### config.mk
export PLATFORM = asap7
export DESIGN_NAME = tmds_channel_decoder
export DESIGN_NICKNAME = d
export VERILOG_FILES = /design/src/rtl/tmds_channel_decoder.sv
export SDC_FILE = /design/constraint.sdc
export NUM_CORES = 1
export LEC_CHECK = 0
export BUFFER_PORTS_ARGS = -buffer_cell BUFx2_ASAP7_75t_R
export CAP_MARGIN = 25
export CORE_UTILIZATION = 40
export CORNER = BC
export DETAILED_ROUTE_END_ITERATION = 10
export PLACE_DENSITY = 0.63
export SYNTH_ARGS = -nofsm -noshare
export SYNTH_HDL_FRONTEND = slang
export SYNTH_SLANG_ARGS = --single-unit
### constraint.sdc
# times in ps, capacitances in fF
create_clock -name clk_pixel -period 580 [get_ports clk_pixel]
set_input_delay 116 -clock clk_pixel [delete_from_list [all_inputs] [get_ports clk_pixel]]
set_output_delay 116 -clock clk_pixel [all_outputs]
set_load 1 [all_outputs]
### src/rtl/tmds_channel_decoder.sv
// TMDS receive channel: word alignment search, control/TERC4 classification
// and video byte decode for one channel of a parallel deserializer.
module tmds_channel_decoder #(
    parameter int unsigned N_LOCK       = 8,
    parameter int unsigned LOSS_TIMEOUT = 4096
) (
    input  logic       clk_pixel,
    input  logic       reset,
    input  logic [9:0] tmds_raw,
    output logic       locked,
    output logic [3:0] bit_offset,
    output logic       is_ctrl,
    output logic [1:0] ctrl,
    output logic       is_terc4,
    output logic [3:0] terc4,
    output logic [7:0] data,
    output logic       de
);

    typedef enum logic {
        S_SEARCH = 1'b0,
        S_LOCKED = 1'b1
    } state_e;

    localparam logic [7:0]  RUN_LAST = 8'(N_LOCK - 1);
    // Drop happens on the non-control symbol that brings the count to LOSS_TIMEOUT-1.
    localparam logic [15:0] WD_LAST  = 16'(LOSS_TIMEOUT - 2);

    state_e      state_q, state_d;
    logic [9:0]  prev_q;
    logic [3:0]  offset_q, offset_d;
    logic [7:0]  run_q, run_d;
    logic [15:0] wd_q, wd_d;
    logic        locked_q, locked_d;
    logic        is_ctrl_q, is_terc4_q, de_q;
    logic [1:0]  ctrl_q;
    logic [3:0]  terc4_q;
    logic [7:0]  data_q;

    logic [19:0] cat, cat_sh;
    logic [9:0]  win;
    logic [3:0]  off_inc;
    logic        tok_hit, terc_hit;
    logic [1:0]  tok_val;
    logic [3:0]  terc_val;
    logic [7:0]  d_inv, vid;

    assign cat     = {tmds_raw, prev_q};
    assign cat_sh  = cat >> offset_q;
    assign win     = cat_sh[9:0];
    assign off_inc = (offset_q == 4'd9) ? 4'd0 : offset_q + 4'd1;

    always_comb begin
        tok_hit = 1'b0;
        tok_val = 2'b00;
        case (win)
            10'b1101010100: begin tok_hit = 1'b1; tok_val = 2'b00; end
            10'b0010101011: begin tok_hit = 1'b1; tok_val = 2'b01; end
            10'b0101010100: begin tok_hit = 1'b1; tok_val = 2'b10; end
            10'b1010101011: begin tok_hit = 1'b1; tok_val = 2'b11; end
            default: ;
        endcase
    end

    always_comb begin
        terc_hit = 1'b1;
        terc_val = 4'h0;
        case (win)
            10'b1010011100: terc_val = 4'h0;
            10'b1001100011: terc_val = 4'h1;
            10'b1011100100: terc_val = 4'h2;
            10'b1011100010: terc_val = 4'h3;
            10'b0101110001: terc_val = 4'h4;
            10'b0100011110: terc_val = 4'h5;
            10'b0110001110: terc_val = 4'h6;
            10'b0100111100: terc_val = 4'h7;
            10'b1011001100: terc_val = 4'h8;
            10'b0100111001: terc_val = 4'h9;
            10'b0110011100: terc_val = 4'hA;
            10'b1011000110: terc_val = 4'hB;
            10'b1010001110: terc_val = 4'hC;
            10'b1001110001: terc_val = 4'hD;
            10'b0101100011: terc_val = 4'hE;
            10'b1011000011: terc_val = 4'hF;
            default:        terc_hit = 1'b0;
        endcase
    end

    // Undo the TMDS transition-minimising stage (XOR/XNOR chain).
    always_comb begin
        d_inv  = win[9] ? ~win[7:0] : win[7:0];
        vid    = 8'h00;
        vid[0] = d_inv[0];
        for (int i = 1; i < 8; i++) begin
            vid[i] = win[8] ? (d_inv[i] ^ d_inv[i-1])
                            : ~(d_inv[i] ^ d_inv[i-1]);
        end
    end

    always_comb begin
        state_d  = state_q;
        offset_d = offset_q;
        run_d    = run_q;
        wd_d     = wd_q;
        locked_d = locked_q;
        case (state_q)
            S_SEARCH: begin
                if (tok_hit) begin
                    if (run_q == RUN_LAST) begin
                        state_d  = S_LOCKED;
                        locked_d = 1'b1;
                        run_d    = 8'd0;
                        wd_d     = 16'd0;
                    end else begin
                        run_d = run_q + 8'd1;
                    end
                end else begin
                    run_d    = 8'd0;
                    offset_d = off_inc;
                end
            end
            S_LOCKED: begin
                if (tok_hit) begin
                    wd_d = 16'd0;
                end else if (wd_q == WD_LAST) begin
                    state_d  = S_SEARCH;
                    locked_d = 1'b0;
                    run_d    = 8'd0;
                    wd_d     = 16'd0;
                    offset_d = off_inc;
                end else begin
                    wd_d = wd_q + 16'd1;
                end
            end
            default: begin
                state_d  = S_SEARCH;
                locked_d = 1'b0;
            end
        endcase
    end

    always_ff @(posedge clk_pixel) begin
        if (reset) begin
            state_q    <= S_SEARCH;
            prev_q     <= 10'd0;
            offset_q   <= 4'd0;
            run_q      <= 8'd0;
            wd_q       <= 16'd0;
            locked_q   <= 1'b0;
            is_ctrl_q  <= 1'b0;
            ctrl_q     <= 2'b00;
            is_terc4_q <= 1'b0;
            terc4_q    <= 4'h0;
            data_q     <= 8'h00;
            de_q       <= 1'b0;
        end else begin
            state_q    <= state_d;
            prev_q     <= tmds_raw;
            offset_q   <= offset_d;
            run_q      <= run_d;
            wd_q       <= wd_d;
            locked_q   <= locked_d;
            is_ctrl_q  <= tok_hit;
            ctrl_q     <= tok_hit ? tok_val : 2'b00;
            is_terc4_q <= terc_hit;
            terc4_q    <= terc_hit ? terc_val : 4'h0;
            data_q     <= vid;
            de_q       <= locked_d & ~tok_hit;
        end
    end

    assign locked     = locked_q;
    assign bit_offset = offset_q;
    assign is_ctrl    = is_ctrl_q;
    assign ctrl       = ctrl_q;
    assign is_terc4   = is_terc4_q;
    assign terc4      = terc4_q;
    assign data       = data_q;
    assign de         = de_q;

endmodule

==> results_dict.tcl, run 1 <==
set metrics [dict create \
    ys_ff_latch 57 \
    rsz0062_at_grt "false" \
    numCtsBuffers 9 \
    worstPathCellList "BUFx3, INVx1, OA211x2, OAI21x1, AND4x1, OAI21x1, OR5x1, AND4x2, AO32x1, AO21x2" \
    setup_viol 0 \
    grt_pass1_wl_um 2127 \
    die-area_um2 215.4 \
    gp_congestion 0.5847 \
    fillers 810 \
    rows 46 \
    io_pins 34 \
    synth_cell_type_count 42 \
    p_switching_uw 135.3 \
    p_leak_uw 0.04433 \
    cts_resized 0 \
    antennaDiodeCount 0 \
    die_width_um 14.68 \
    p_sw_share_pct 31.09 \
    synth_ff_type "DFFHQNx1" \
    pwr-share-clk_pct 29.7 \
    syn_nets 550 \
    vias_per_cell 7.789 \
    async_flop_share_pct 0 \
    fmax_mhz 2430 \
    clk_pin_slew_worst_paths_ps 16 \
    die_y_um 14.68 \
    io_buffers 33 \
    num_vias 5063 \
    yosysSeqAreaShare_pct 25.86 \
    pwr-share-comb_pct 32.6 \
    grt_util_all_layers_pct 7.638 \
    yosysWarningCount 1 \
    worstPathMaxFanout 30 \
    drt-wirelength-per-cell_um 2.031 \
    worst_pin_slew_ps 131.4 \
    crit_required_ps 625 \
    cp_data_arrival_time_ps 457 \
    hold_buffers 0 \
    final.min_clock_period_ps 411.5 \
    layout_common_cells "INVx1, DFFHQNx1, AND2x2" \
    start_util_pct 40.95 \
    cts_num_sinks 57 \
    power.density_nw_per_um2 6415 \
    syn_inst 538 \
    final-instance-count-excl-fill 650 \
    clock_skew_ps 3.362 \
    remaining_drc_errors 0 \
    cap_violations 0 \
    htreeDepth 3 \
    critPathLaunchType "flip-flop" \
    hold_slack_ps 48.60 \
    holdCritPathClass "reg2reg" \
    drt-total-wl_um 1320 \
    avgSynthCellArea_um2 0.1195 \
    crit_path_top_delay_cell "OA211x2" \
    power_frac_seq_pct 37.8 \
    postRouteAntennaNets 0 \
    fin_util_pct 43.21 \
    final_cell_area_um2 67.81 \
    tns_ps 0 \
    worstSetupEndpointType "flip-flop" \
    cts-root-buf "BUFx4" \
    synth_area_um2 64.27 \
    finalHoldViolCount 0 \
    status "finished clean" \
    drive_above_1_share_pct 37.99 \
    area_growth_syn_to_layout_pct 5.512 \
    internal-power_uw 299.7 \
    cpMostUsedCell "OAI21x1" \
    drtIter0Drc 170 \
    first_pass_iters 4 \
    dpl-instance-area_um2 65.99 \
    fin_crit_sh_pct 70.96 \
    clock_latency_ps 47 \
    layout.nets 565 \
    max_stage_delay_ps 55 \
    grt_pass1_vias 4478 \
    worstSetupPathType "reg2reg" \
    clock_path_buffers 2 \
    maxSlewHeadroom_pct 58.94 \
    vdd_ir_drop_max_mv 1.284 \
    place_inst 634 \
    final_common_cell "INVx1" \
    gr-total-overflow 0 \
    drv_slew 0 \
    core_um2 156.9 \
    cts_tree "built" \
    post-dp-hpwl_um 988.6 \
    postCtsSetupRepairBufs 0 \
    grt_start_max_net_pins 52 \
]
path summary, 6_finish.rpt:
kind,startpoint,endpoint,slack (ps),depth (start not counted)
worst max-delay path,bit_offset[1]$_SDFFE_PP0P_,wd_q[13]$_SDFFE_PP0P_,168,10
worst min-delay path,wd_q[15]$_SDFFE_PP0P_,wd_q[15]$_SDFFE_PP0P_,49,2
worst max register to register,bit_offset[1]$_SDFFE_PP0P_,wd_q[13]$_SDFFE_PP0P_,168,10
worst min register to register,wd_q[15]$_SDFFE_PP0P_,wd_q[15]$_SDFFE_PP0P_,49,2
cell families (layout without fill, tap and decap cells):
family / count (synthesis) / in the layout / synth area share [%]
XOR/XNOR: 11 / 11 / 2.745
AND/OR/NAND/NOR: 210 / 210 / 31.56
flip-flops: 57 / 57 / 25.86
buffers and inverters: 100 / 120 / 10.32
AO/OA/AOI/OAI: 160 / 160 / 29.51
per-stage QoR:
step | power (uW) | worst slack (ps)
final | 435.0 | 168.5
after global routing | 447.8 | 155.0
after CTS | 436.0 | 173.2
after detailed placement | 310.5 | 171.5
after global placement | 310.3 | 176.2
after floorplan | 298.5 | 216.1
synth_stat cells, types with 9 or more instances:
master | number | area share (%)
AND2x2 | 45 | 6.1
AND3x1 | 21 | 2.9
AND4x1 | 15 | 2.4
AO21x1 | 21 | 2.9
AO32x1 | 21 | 3.8
BUFx2 | 15 | 1.7
DFFHQNx1 | 57 | 26
INVx1 | 67 | 4.6
NAND2x1 | 30 | 4.1
NOR2x1 | 16 | 2.2
OA211x2 | 30 | 5.4
OA21x2 | 36 | 5.7
OR2x2 | 10 | 1.4
OR3x1 | 28 | 3.8
OR4x1 | 9 | 1.4
OR5x1 | 15 | 2.7
XNOR2x2 | 9 | 2.2
critical path: cells and delay by family (launching register included):
kind,cells,cell delay [ps]
compound gates,5,140
buf+inv,2,87
flops,1,37
simple gates,3,133
sequential cells by signal, indices dropped and copies added (netlist names):
name        count
wd_q           16
prev_q         10
data            8
run_q           8
bit_offset      4
terc4           4
ctrl            2
de              1
is_ctrl         1
is_terc4        1
locked          1
state_q         1
per-layer routing:
metal  wire, um  vias up  track usage, %
M6            0        0               0
M7            0        -               0
M4          139       23           2.755
M2          535     2749           18.25
M5           27        0           1.920
M1            -     1988               -
M3          618      303           14.29
cell type report:
class                   instances  area (um^2)  share of cell area, %
clock buffers                  13        1.575                  2.322
inverters                      68        3.003                  4.429
flip-flops and latches         57        16.62                  24.51
multi-input cells             381        41.01                  60.48
clock inverters                 3       0.2479                 0.3655
well taps                      92        2.683                  3.956
repair buffers                 36        2.668                  3.935
power groups by stage:
| stage | Sequential [uW] | Clock (uW) | Combinational, uW |
|---|---|---|---|
| after floorplan | 168 | 0 | 130 |
| after global placement | 169 | 0 | 141 |
| after detailed placement | 169 | 0 | 141 |
| after CTS | 164 | 130 | 141 |
| after global routing | 164 | 136 | 147 |
| final | 164 | 129 | 142 |
Power figures use the tool's default switching activity.
==> run 2: changes to the inputs <==
==> constraint.sdc (replaced) <==
# times in ps, capacitances in fF
create_clock -name clk_pixel -period 399 [get_ports clk_pixel]
set_input_delay 79.8 -clock clk_pixel [delete_from_list [all_inputs] [get_ports clk_pixel]]
set_output_delay 79.8 -clock clk_pixel [all_outputs]
set_load 1 [all_outputs]
==> results_dict.tcl, run 2 (synthesized netlist as in run 1, its figures left out) <==
set metrics [dict create \
    antennaDiodeCount 0 \
    die_y_um 14.68 \
    worstSetupEndpointType "flip-flop" \
    crit_family "simple AND/OR/NAND/NOR gates" \
    fmax_mhz 2671 \
    first_pass_iters 4 \
    power_frac_seq_pct 35.1 \
    largest_reg_flops 16 \
    area_growth_syn_to_layout_pct 7.032 \
    fin_util_pct 43.83 \
    numCtsBuffers 9 \
    cap_violations 0 \
    worst_pin_slew_ps 106.2 \
    postRouteAntennaNets 0 \
    finalHoldViolCount 0 \
    p_switching_uw 210.1 \
    rsz0062_at_grt "false" \
    clk_pin_slew_worst_paths_ps 18 \
    crit_required_ps 444 \
    regArea_um2 16.62 \
    cts_num_sinks 57 \
    grt_pass1_vias 4351 \
    postCtsSetupRepairBufs 0 \
    cts_tree "built" \
    cts-root-buf "BUFx4" \
    internal-power_uw 464.8 \
    die_width_um 14.68 \
    htreeDepth 3 \
    clock_latency_ps 48 \
    hold_buffers 0 \
    largest-register "wd_q" \
    cp.depth 10 \
    io_buffers 33 \
    drv_slew 0 \
    maxSlewHeadroom_pct 66.81 \
    fillers 819 \
    drt-total-wl_um 1316 \
    rr_worst_depth 10 \
    drive_above_1_share_pct 38.32 \
    grt_pass1_wl_um 2076 \
    vdd_ir_drop_max_mv 2.886 \
    worstPathCellList "BUFx6f, INVx3, AND2x2, OR3x1, AO32x1, OR3x1, OR5x1, AND4x2, AO32x1, AO21x2" \
    gp_congestion 0.5470 \
    tns_ps 0 \
    p_leak_uw 0.04532 \
    crit_path_top_delay_cell "OR5x1" \
    power.density_nw_per_um2 9812 \
    hold_depth 2 \
    final_common_cell "INVx1" \
    die-area_um2 215.4 \
    setup_viol 0 \
    vias_per_cell 7.560 \
    critPathLaunchType "flip-flop" \
    status "finished clean" \
    pwr-share-comb_pct 30.9 \
    clock_path_buffers 2 \
    critical_path_buf_inv_count 2 \
    pwr-share-clk_pct 34.0 \
    core_um2 156.9 \
    num_vias 4937 \
    final.min_clock_period_ps 374.4 \
    rows 46 \
    worstSetupPathType "reg2reg" \
    grt_start_max_net_pins 55 \
    layout_common_cells "INVx1, DFFHQNx1, AND2x2" \
    p_sw_share_pct 31.12 \
    post-dp-hpwl_um 981.5 \
    io_pins 34 \
    reg_top3 "wd_q x16, prev_q x10" \
    clock_skew_ps 2.919 \
    drt-wirelength-per-cell_um 2.015 \
    cp_data_arrival_time_ps 419 \
    drtIter0Drc 123 \
    worstPathMaxFanout 54 \
    holdCritPathClass "in2reg" \
    start_util_pct 40.95 \
    grt_util_all_layers_pct 7.487 \
    cts_resized 0 \
    multi_input_area_um2 41.01 \
    gr-total-overflow 0 \
    fin_crit_sh_pct 93.84 \
    remaining_drc_errors 0 \
    max_stage_delay_ps 49 \
    layout.nets 568 \
]
==> run 2: cell count changes in the layout (fill, tap and decap cells not counted), sizes merged <==
cell / delta
INV: +1
CKINVDC: +1
BUF: +1
==> run 2: area by class of cell <==
cell class	count	area share (%)
multi-input cells	381	59.62
inverters	68	4.366
well taps	92	3.900
clock inverters	5	0.9962
repair buffers	39	4.345
flip-flops and latches	57	24.16
clock buffers	11	2.607
==> run 2: final timing paths <==
kind | from | end | slack (ps)
min reg2reg | wd_q[15]$_SDFFE_PP0P_ | wd_q[15]$_SDFFE_PP0P_ | 48
min | tmds_raw[5] | prev_q[5]$_SDFF_PP0_ | 46
max | bit_offset[0]$_SDFFE_PP0P_ | wd_q[5]$_SDFFE_PP0P_ | 25
max reg2reg | bit_offset[0]$_SDFFE_PP0P_ | wd_q[5]$_SDFFE_PP0P_ | 25
==> run 2: through the flow <==
| stage | instances | setup WS (ps) | total power (uW) | hold slack (ps) | instance area (um^2) |
|---|---|---|---|---|---|
| floorplan | 538 | 71.31 | 433.9 | 45.42 | 64.27 |
| global placement | 637 | 39.83 | 451.6 | 46.60 | 66.31 |
| detailed placement | 637 | 37.42 | 452.6 | 47.38 | 66.31 |
| CTS | 653 | 38.97 | 677.5 | 44.22 | 68.79 |
| global route | 653 | 17.54 | 692.5 | 41.87 | 68.79 |
| finish | 653 | 24.58 | 674.9 | 46.22 | 68.79 |
==> run 2: power groups by stage <==
| stage | Sequential [uW] | Combinational [uW] | Clock, uW |
|---|---|---|---|
| after CTS | 237 | 208 | 233 |
| after floorplan | 244 | 190 | 0 |
| after global routing | 237 | 216 | 239 |
| after global placement | 245 | 207 | 0 |
| after detailed placement | 245 | 208 | 0 |
| final | 237 | 208 | 230 |
==> run 2: metal layers <==
layer	wire length [um]	track usage, %	share of wire, %
M2	545	17.83	41
M3	617	14.01	47
M4	123	2.308	9.3
M5	29	2.327	2.2
M6	0	0	0
M7	0	0	0
==> run 3: changes to the inputs <==
--- a/config.mk
+++ b/config.mk
@@ -5,12 +5,12 @@
 export SDC_FILE = /design/constraint.sdc
 export NUM_CORES = 1
 export LEC_CHECK = 0
-export BUFFER_PORTS_ARGS = -buffer_cell BUFx2_ASAP7_75t_R
 export CAP_MARGIN = 25
 export CORE_UTILIZATION = 40
 export CORNER = BC
 export DETAILED_ROUTE_END_ITERATION = 10
-export PLACE_DENSITY = 0.63
+export DONT_BUFFER_PORTS = 1
+export PLACE_DENSITY = 0.61
 export SYNTH_ARGS = -nofsm -noshare
 export SYNTH_HDL_FRONTEND = slang
 export SYNTH_SLANG_ARGS = --single-unit
==> results_dict.tcl, run 3 (synthesized netlist as in run 1, its figures left out) <==
set metrics [dict create \
    gr-total-overflow 0 \
    antennaDiodeCount 0 \
    vdd_ir_drop_max_mv 3.459 \
    hold_end "run_q[2]$_SDFFE_PP0P_" \
    p_sw_share_pct 29.73 \
    die-area_um2 215.4 \
    io_buffers 0 \
    multi_input_area_um2 41.01 \
    postRouteAntennaNets 0 \
    drt-total-wl_um 1355 \
    pwr-share-clk_pct 37.9 \
    clock_latency_ps 48 \
    layout_common_cells "INVx1, DFFHQNx1, AND2x2" \
    critPathLaunchType "flip-flop" \
    remaining_drc_errors 0 \
    hold_buffers 0 \
    htreeDepth 3 \
    die_width_um 14.68 \
    setup_viol 0 \
    holdCritPathClass "in2reg" \
    p_total_uw 694.0 \
    post-place-ws_ps 39.08 \
    hold_slack_ps 26.88 \
    setup_ws_ps 37.86 \
    grt_util_all_layers_pct 7.782 \
    fmax_mhz 2769 \
    cts_resized 0 \
    rr_worst_depth 9 \
    cts-root-buf "BUFx4" \
    grt_pass1_wl_um 2140 \
    power_frac_seq_pct 34.1 \
    finalHoldViolCount 0 \
    cp_data_arrival_time_ps 407 \
    maxSlewHeadroom_pct 70.78 \
    clk_pin_slew_worst_paths_ps 18 \
    r2r_start "bit_offset[1]$_SDFFE_PP0P_" \
    final.min_clock_period_ps 361.1 \
    drtIter0Drc 129 \
    fillers 771 \
    numCtsBuffers 9 \
    hold_path_startpoint "reset" \
    final-instance-count-excl-fill 624 \
    post-dp-hpwl_um 1016 \
    clock_skew_ps 2.627 \
    cap_violations 0 \
    drive_above_1_share_pct 34.96 \
    grt_start_max_net_pins 43 \
    worstSetupEndpointType "flip-flop" \
    io_pins 34 \
    core_um2 156.9 \
    place_inst 608 \
    drv_slew 0 \
    r2r_end "wd_q[13]$_SDFFE_PP0P_" \
    drt-wirelength-per-cell_um 2.171 \
    rsz0062_at_grt "false" \
    worstSetupPathType "reg2reg" \
    largest_reg_flops 16 \
    worst_pin_slew_ps 93.49 \
    grt_pass1_vias 4256 \
    rrSetupSlack_ps 38 \
    area_growth_syn_to_layout_pct 4.083 \
    num_vias 4891 \
    regArea_um2 16.62 \
    status "finished clean" \
    cts_num_sinks 57 \
    p_switching_uw 206.3 \
    gp_congestion 0.5787 \
    layout.nets 539 \
    tns_ps 0 \
    worstPathMaxFanout 21 \
    p_leak_uw 0.04433 \
    clock_path_buffers 2 \
    fin_crit_sh_pct 90.51 \
    first_pass_iters 4 \
    rows 46 \
    vias_per_cell 7.838 \
    internal-power_uw 487.6 \
    postCtsSetupRepairBufs 0 \
    hold_depth 1 \
    die_y_um 14.68 \
    final_common_cell "INVx1" \
    largest-register "wd_q" \
    crit_required_ps 445 \
    power.density_nw_per_um2 10370 \
    reg_top3 "wd_q x16, prev_q x10" \
    start_util_pct 40.95 \
    pwr-share-comb_pct 28.1 \
    cts_tree "built" \
]
run 3: cell count changes in the layout (fill, tap and decap cells not counted), sizes merged:
cell and delta:
BUF -28, CKINVDC -1
run 3: layout make-up:
cell class	count	share of cell area (%)
inverter	68	4.490
timing repair buffer	10	1.395
multi-input combinational	381	61.31
sequential	57	24.85
clock inverter	4	0.6103
tap	92	4.010
clock buffer	12	3.335
run 3: per-layer routing:
layer | GRT usage [%] | wire length [um] | part of all wire [%] | vias up
M1 | - | - | - | 1936
M2 | 18.66 | 548 | 40 | 2602
M3 | 14.65 | 624 | 46 | 326
M4 | 2.457 | 153 | 11 | 27
M5 | 2.114 | 29 | 2.1 | 0
M6 | 0 | 0 | 0 | 0
M7 | 0 | 0 | 0 | -
run 3: through the flow:
step	cell area (um^2)	utilization (%)
2_1_floorplan	64.27	-
3_3_place_gp	64.25	40.94
3_5_place_dp	64.25	40.94
4_1_cts	66.89	42.62
5_1_grt	66.89	42.62
6_report	66.89	42.62
run 3: worst max-delay path, stage by stage (launching register included):
cell and delay, ps:
DFFHQNx1 41, INVx1 39, OA211x2 53, OR3x1 22
AND4x1 29, OR3x2 34, OR5x1 50, AND4x2 38
AO32x1 31, AO21x2 17
run 3: worst max path at each step:
| stage | start | end | slack (ps) | cells past startpoint |
|---|---|---|---|---|
| 4_1_cts | bit_offset[1]$_SDFFE_PP0P_ | wd_q[10]$_SDFFE_PP0P_ | 41 | 9 |
| 5_1_grt | bit_offset[1]$_SDFFE_PP0P_ | wd_q[13]$_SDFFE_PP0P_ | 27 | 9 |
| 3_5_place_dp | bit_offset[1]$_SDFFE_PP0P_ | wd_q[12]$_SDFFE_PP0P_ | 39 | 9 |
| 2_1_floorplan | tmds_raw[8] | wd_q[0]$_SDFFE_PP0P_ | 71 | 12 |
| 6_report | bit_offset[1]$_SDFFE_PP0P_ | wd_q[13]$_SDFFE_PP0P_ | 38 | 9 |
| 3_3_place_gp | bit_offset[1]$_SDFFE_PP0P_ | wd_q[0]$_SDFFE_PP0P_ | 43 | 9 |
run 3: power groups by stage:
| stage | sequential, uW | combinational, uW | clock (uW) |
|---|---|---|---|
| 2_1_floorplan | 244 | 190 | 0 |
| 3_3_place_gp | 245 | 193 | 0 |
| 3_5_place_dp | 245 | 194 | 0 |
| 4_1_cts | 237 | 194 | 266 |
| 5_1_grt | 237 | 202 | 273 |
| 6_report | 237 | 195 | 263 |
